[src/rtl/fetch_stage_if.sv]
// Instruction-fetch bus: hazard/redirect controls and instruction memory in,
// IF/ID register contents out.
// Optional macro FETCH_ALIGN_CHECK_EN adds the sticky Misalign flag.
interface fetch_stage_if;
    logic        Stall;
    logic        Flush;
    logic        Branch;
    logic [31:0] BranchTarget;
    logic [31:0] InstrIn;
    logic [31:0] PC;
    logic [31:0] InstrOut;
    logic [31:0] PCPlus4Out;
    logic        ValidOut;
`ifdef FETCH_ALIGN_CHECK_EN
    logic        Misalign;
`endif

    // Control protocol: there is no valid/ready pair here. Stall is a hold
    // request from the hazard unit, Flush/Branch insert a bubble, and
    // ValidOut=0 marks a bubble that decode must treat as a no-op.

    // Fetch stage side.
    modport slave (
        input  Stall, Flush, Branch, BranchTarget, InstrIn,
        output PC, InstrOut, PCPlus4Out, ValidOut
`ifdef FETCH_ALIGN_CHECK_EN
        , output Misalign
`endif
    );

    // Hazard unit / instruction memory / decode side.
    modport master (
        output Stall, Flush, Branch, BranchTarget, InstrIn,
        input  PC, InstrOut, PCPlus4Out, ValidOut
`ifdef FETCH_ALIGN_CHECK_EN
        , input Misalign
`endif
    );
endinterface

[src/rtl/fetch_stage.sv]
// MIPS instruction-fetch stage: program counter plus the IF/ID register.
// Priority per edge: reset > Branch > Stall > Flush > normal fetch.
// Optional macro FETCH_ALIGN_CHECK_EN: force redirect targets to word
// alignment and raise a sticky Misalign flag when a target was misaligned.
module fetch_stage #(
    parameter logic [31:0] RESET_PC  = 32'h0000_0000,
    parameter logic [31:0] NOP_INSTR = 32'h0000_0000
) (
    input  logic          CLK,
    input  logic          RST_N,
    fetch_stage_if.slave  bus
);

    logic [31:0] pc_q;
    logic [31:0] instr_q;
    logic [31:0] pc_plus4_q;
    logic        valid_q;
    logic [31:0] pc_plus4;
    logic [31:0] redirect_pc;

    // Sequential successor address, wraps modulo 2^32.
    assign pc_plus4 = pc_q + 32'd4;

`ifdef FETCH_ALIGN_CHECK_EN
    logic misalign_q;

    // Redirect target with the byte offset dropped.
    assign redirect_pc  = {bus.BranchTarget[31:2], 2'b00};
    assign bus.Misalign = misalign_q;

    // Sticky misaligned-redirect flag, cleared only by reset.
    always_ff @(posedge CLK) begin
        if (!RST_N) begin
            misalign_q <= 1'b0;
        end else if (bus.Branch && (bus.BranchTarget[1:0] != 2'b00)) begin
            misalign_q <= 1'b1;
        end
    end
`else
    assign redirect_pc = bus.BranchTarget;
`endif

    // PC and IF/ID register update in control priority order.
    always_ff @(posedge CLK) begin
        if (!RST_N) begin
            pc_q       <= RESET_PC;
            instr_q    <= NOP_INSTR;
            pc_plus4_q <= 32'd0;
            valid_q    <= 1'b0;
        end else if (bus.Branch) begin
            pc_q       <= redirect_pc;
            instr_q    <= NOP_INSTR;
            pc_plus4_q <= 32'd0;
            valid_q    <= 1'b0;
        end else if (bus.Stall) begin
            // PC holds; a simultaneous flush still bubbles IF/ID.
            if (bus.Flush) begin
                instr_q    <= NOP_INSTR;
                pc_plus4_q <= 32'd0;
                valid_q    <= 1'b0;
            end
        end else if (bus.Flush) begin
            pc_q       <= pc_plus4;
            instr_q    <= NOP_INSTR;
            pc_plus4_q <= 32'd0;
            valid_q    <= 1'b0;
        end else begin
            pc_q       <= pc_plus4;
            instr_q    <= bus.InstrIn;
            pc_plus4_q <= pc_plus4;
            valid_q    <= 1'b1;
        end
    end

    assign bus.PC         = pc_q;
    assign bus.InstrOut   = instr_q;
    assign bus.PCPlus4Out = pc_plus4_q;
    assign bus.ValidOut   = valid_q;

endmodule

[src/flat_wrapper.sv]
// flat-port wrapper written by rule: the top's interface ports become plain ports
module fetch_stage_flat 
#(
    parameter logic [31:0] RESET_PC  = 32'h0000_0000,
    parameter logic [31:0] NOP_INSTR = 32'h0000_0000
)
  (CLK, RST_N, bus_Stall, bus_Flush, bus_Branch, bus_BranchTarget, bus_InstrIn, bus_PC, bus_InstrOut, bus_PCPlus4Out, bus_ValidOut);
  fetch_stage_if bus_i ();
  input  logic CLK;
  input  logic RST_N;
  input wire logic [$bits(bus_i.Stall)-1:0] bus_Stall;
  input wire logic [$bits(bus_i.Flush)-1:0] bus_Flush;
  input wire logic [$bits(bus_i.Branch)-1:0] bus_Branch;
  input wire logic [$bits(bus_i.BranchTarget)-1:0] bus_BranchTarget;
  input wire logic [$bits(bus_i.InstrIn)-1:0] bus_InstrIn;
  output wire logic [$bits(bus_i.PC)-1:0] bus_PC;
  output wire logic [$bits(bus_i.InstrOut)-1:0] bus_InstrOut;
  output wire logic [$bits(bus_i.PCPlus4Out)-1:0] bus_PCPlus4Out;
  output wire logic [$bits(bus_i.ValidOut)-1:0] bus_ValidOut;
  assign bus_i.Stall = bus_Stall;
  assign bus_i.Flush = bus_Flush;
  assign bus_i.Branch = bus_Branch;
  assign bus_i.BranchTarget = bus_BranchTarget;
  assign bus_i.InstrIn = bus_InstrIn;
  assign bus_PC = bus_i.PC;
  assign bus_InstrOut = bus_i.InstrOut;
  assign bus_PCPlus4Out = bus_i.PCPlus4Out;
  assign bus_ValidOut = bus_i.ValidOut;
  fetch_stage #(.RESET_PC(RESET_PC), .NOP_INSTR(NOP_INSTR)) u_core (.CLK(CLK), .RST_N(RST_N), .bus(bus_i));
endmodule
[config.mk]
export PLATFORM = asap7
export DESIGN_NAME = fetch_stage_flat
export DESIGN_NICKNAME = d
export VERILOG_FILES = /design/src/rtl/fetch_stage_if.sv /design/src/rtl/fetch_stage.sv /design/src/flat_wrapper.sv
export SDC_FILE = /design/constraint.sdc
export NUM_CORES = 1
export LEC_CHECK = 0
export ABC_AREA = 1
export BUFFER_PORTS_ARGS = -buffer_cell BUFx2_ASAP7_75t_R
export CORE_ASPECT_RATIO = 1.4
export CORE_MARGIN = 2
export CORE_UTILIZATION = 49
export CORNER = TC
export CTS_CLUSTER_DIAMETER = 30
export DETAILED_ROUTE_END_ITERATION = 8
export PLACE_DENSITY = 0.81
export RECOVER_POWER = 100
export SLEW_MARGIN = 20
export SYNTH_ARGS = -nofsm -noshare
export SYNTH_HDL_FRONTEND = slang
export SYNTH_SLANG_ARGS = --single-unit
[constraint.sdc]
# times in ps, capacitances in fF
create_clock -name CLK -period 230 [get_ports CLK]
set_input_delay 46 -clock CLK [delete_from_list [all_inputs] [get_ports CLK]]
set_output_delay 46 -clock CLK [all_outputs]
set_load 5 [all_outputs]
# ---- Word level (Yosys, flattened, before mapping)
# Cells that the tools add are included.
dict set report word_totals {
  regBits 97
  input_bits 69
  elab_cells 19
}
dict set report op_classes {
  n_addsub 1
  eq_ne 2
  bitwise 1
  mux 10
  reduce_logical 1
}
# op n
set op_table {}
lappend op_table {{$mux 32} 7}
lappend op_table {{$add 32x3->32 const B} 1}
lappend op_table {{$ne 2x1->1 const B} 2}
lappend op_table {{$mux 1} 3}
lappend op_table {{$reduce_or 2->1} 1}
lappend op_table {{$not 1->1} 1}

# ---- Depth between registers and ports, before layout
dict set report depth {
  word_depth 3
  depth_mapped 8
}

# ---- Worst setup path before layout
# No wires, ideal clock.
dict set report synth_path {
  path_kind {register to register}
  startpoint {reg u_core.pc_q[2], in the netlist u_core.bus.PC[2]}
  endpoint {reg u_core.pc_q[19], in the netlist u_core.bus.PC[19]}
  stages_incl_launch_ff 9
  path_slack_ps -23.1
  t_arrival_ps 231.6
  setup_time_ps 21.5
  period_less_slack_ps 253.1
  cell_sequence {DFFHQNx1 -> NOR2x2 -> NAND2x2 -> NOR2x2 -> NAND2x2 -> INVx1 -> NAND2x1 -> NAND3x1 -> AOI21x1}
}
dict set report synth_between {
  elab_chain_len 3
}
# item line
set synth_lines {}
lappend synth_lines {{start: declaration} fetch_stage.sv:14} ;# logic [31:0] pc_q;
lappend synth_lines {{start signal: assignment} fetch_stage.sv:51} ;# pc_q <= redirect_pc;
lappend synth_lines {{start signal: assignment} fetch_stage.sv:63} ;# pc_q <= pc_plus4;
lappend synth_lines {{start signal: assignment} fetch_stage.sv:68} ;# pc_q <= pc_plus4;
lappend synth_lines {{$add 32x3->32} fetch_stage.sv:22} ;# assign pc_plus4 = pc_q + 32'd4;
lappend synth_lines {{$mux 32} fetch_stage.sv:55} ;# end else if (bus.Stall) begin
lappend synth_lines {{$mux 32} fetch_stage.sv:50} ;# end else if (bus.Branch) begin
# Every way passes these cells. The select of a mux whose other input is x is not followed.
# A chain may end at the register's enable or synchronous reset.

# ---- Worst setup path in the final report
dict set report layout_path {
  startpoint {reg u_core.pc_q[12], in the netlist u_core.bus.PC[12]}
  endpoint {reg u_core.pc_q[19], in the netlist u_core.bus.PC[19]}
}
# The elaborated chain is that of the path after synthesis.

==> flow_metrics.env <==
export IMPL_power_internal_mw=0.7823
export IMPL_clk_latency_ps=72
export IMPL_core_sq_um=158.0
export IMPL_nets=1038
export IMPL_setup_tns_ps=-1284
export IMPL_wl_per_cell_microns=2.425
export IMPL_clock_fmax_mhz=3795
export IMPL_reg2reg_depth=9
export IMPL_drive_gt1_share_pct=55.34
export IMPL_yosysSeqAreaShare_pct=35.85
export IMPL_crit_top_cell="NAND2x2"
export IMPL_clock_sinks=97
export IMPL_drc=0
export IMPL_drt_iter0_drc=124
export IMPL_critPathSlowestCell="DFFHQNx1"
export IMPL_timing_hold_ws_ps=6.816
export IMPL_status="finished with violations"
export IMPL_hold_path_class="input pin to flip-flop"
export IMPL_setup_viol=77
export IMPL_htree_levels=3
export IMPL_violations="setup timing"
export IMPL_final_cell_mix="BUFx2 (164), BUFx3 (142), DFFHQNx1 (96)"
export IMPL_grt_max_degree=39
export IMPL_worstSetupPathType="flip-flop to flip-flop"
export IMPL_cpPeakStageDelay_ps=63
export IMPL_cp_arrival_ps=318
export IMPL_die_w_microns=14.72
export IMPL_drv_slew=0
export IMPL_start_kind="flip-flop"
export IMPL_grt_pass1_vias=6821
export IMPL_critPathRequiredTime_ps=285
export IMPL_p_seq_share_pct=45.4
export IMPL_fin_worst_skew_ps=7.804
export IMPL_synth_area_per_cell_sq_um=0.1252
export IMPL_ios=166
export IMPL_die_area_sq_um=280.0
export IMPL_p_per_area_nw_per_um2=9650
export IMPL_swShare_pct=32.06
export IMPL_dpl_hpwl_microns=1693
export IMPL_via_per_inst=6.616
export IMPL_synth_fp_nets=699
export IMPL_clockBufferDepth=2
export IMPL_mostFrequentLayoutCell="BUFx2"
export IMPL_min_period_ps=263.5
export IMPL_wirelength_microns=2629
export IMPL_num_antenna_cells=0
export IMPL_rsz0062_at_grt="true"
export IMPL_fin_crit_sh_pct=114.6
export IMPL_yosysUniqueCellTypes=27
export IMPL_syn_cell_area_sq_um=78.91
export IMPL_grt_pass1_wl_microns=3655
export IMPL_switchingPower_mw=0.3692
export IMPL_overflow=0
export IMPL_cts_buffers=9
export IMPL_cp_max_fo=3
export IMPL_fin_ws_ps=-33.53
export IMPL_syn_inst=630
export IMPL_root_buffer="BUFx4"
export IMPL_hold_depth=2
export IMPL_ys_ff_latch=97
export IMPL_synth_warnings=1
export IMPL_cts_tree="done"
export IMPL_areaGrowthSynthToFinish_pct=51.24
export IMPL_path_cells="BUFx3 > NOR2x1 > NAND2x2 > NOR2x2 > NAND2x2 > BUFx6f > OAI21x1 > NAND3x1 > AOI21x1"
export IMPL_placementRows=55
export IMPL_gp_congestion=0.6067
export IMPL_drt_pass1_iter_count=4
export IMPL_cap_violations=0
export IMPL_ant_nets=0
export IMPL_start_util_pct=49.95
export IMPL_peakVddDrop_mv=5.185
export IMPL_dpl_worst_slack_ps=-18.23
export IMPL_slew_headroom_pct=62.65
export IMPL_clkPwrFrac_pct=30.1
export IMPL_io_buffers=165
export IMPL_end_kind="flip-flop"
export IMPL_worst_pin_slew_ps=119.5
export IMPL_vias=7172
export IMPL_combPwrFrac_pct=24.5
export IMPL_cts_clk_slew_worst_paths_ps=33
export IMPL_die_y_microns=19.01
export IMPL_dp_cells=953
export IMPL_grt_usage_pct=10.25
export IMPL_p_leak_nw=122.1
export IMPL_finalHoldViolCount=0
export IMPL_utilization_pct=75.54
export IMPL_stdcell_count=1084
==> synth_stat cells <==
cell	number	area (sq um)
NAND2x2	4	0.5832
AND3x1	2	0.1750
OR2x2	1	0.08748
AO31x2	1	0.2333
AO22x1	43	5.642
AO21x1	6	0.5249
BUFx6f	2	0.2916
XOR2x2	14	2.245
NOR2x2	3	0.4374
OR3x1	8	0.6998
NOR2x1	48	4.199
INVx1	107	4.680
NAND2x1	77	6.736
NAND3x1	16	2.566
AOI22x1	25	3.645
DFFHQNx1	97	28.29
XOR2x1	1	0.1750
AND4x1	1	0.1021
AOI21x1	57	6.648
BUFx3	2	0.1750
OA21x2	4	0.4082
OAI21x1	19	2.216
BUFx2	27	1.968
OA211x2	1	0.1166
AND2x2	52	4.549
INVx2	4	0.2333
NOR3x1	8	1.283
==> flip-flops by register name, indices dropped and copies added, names as in the netlist <==
| name | flops |
|---|---|
| u_core.bus.PC | 32 |
| u_core.bus.PCPlus4Out | 32 |
| u_core.bus.ValidOut | 1 |
| u_core.bus.InstrOut | 32 |
==> metal layers <==
layer,wire length [microns],up-vias,GRT usage [%]
M1,-,2684,-
M2,755,3778,18.40
M3,1416,577,22.84
M4,313,133,4.874
M5,143,0,3.456
M6,0,0,0
M7,0,-,0
==> timing repair <==
action / CTS / global route
endpoints found under the setup margin: 80 / 82
setup buffers: 64 / 28
hold buffers: 25 / 2
gates resized for setup: 185 / 27
hold endpoints to repair: 25 / 2
pin swaps: 81 / 55
==> cell families after synthesis <==
kind of cell,synth area share (%)
AOI/OAI and AO/OA,24.63
and+or+nand+nor,27.14
DFF,35.85
xor gates and xnor gates,3.067
buffers and inverters,9.313
==> critical path: cells and delay by family, from the launching register on <==
kind	cells	cell delay, ps
flip-flops	1	63
buffers and inverters	2	49
AND/OR/NAND/NOR	5	94
AO/OA/AOI/OAI	2	38
==> final timing paths <==
path / slack (ps) / end / from
worst min-delay path: 7 / u_core.bus.PC[2] / RST_N
worst max register to register: -34 / u_core.bus.PC[19] / u_core.bus.PC[12]
worst min register to register: 68 / u_core.bus.PCPlus4Out[15] / u_core.bus.PCPlus4Out[15]
worst max-delay path: -34 / u_core.bus.PC[19] / u_core.bus.PC[12]
==> power groups by stage <==
| stage | Clock, mW | Sequential (mW) | Combinational, mW |
|---|---|---|---|
| global placement | 0 | 0.546 | 0.199 |
| finish | 0.347 | 0.522 | 0.282 |
| global route | 0.360 | 0.523 | 0.290 |
| floorplan | 0 | 0.548 | 0.129 |
| detailed placement | 0 | 0.546 | 0.201 |
| CTS | 0.340 | 0.522 | 0.264 |
==> per-stage QoR <==
step	cell area (sq um)	power, mW
2_1_floorplan	79.15	0.6767
3_3_place_gp	99.33	0.7447
3_5_place_dp	99.33	0.7470
4_1_cts	115.9	1.125
5_1_grt	119.3	1.173
6_report	119.3	1.152
==> cell type report <==
| cell class | count | area [sq um] |
|---|---|---|
| Timing Repair Buffer | 359 | 32.46 |
| Fill cell | 610 | 38.64 |
| Clock inverter | 6 | 1.312 |
| Inverter | 111 | 5.759 |
| Multi-Input combinational cell | 391 | 46.95 |
| Clock buffer | 10 | 1.356 |
| Tap cell | 110 | 3.208 |
| Sequential cell | 97 | 28.30 |
Note: power is estimated with default switching activity, not from simulation.
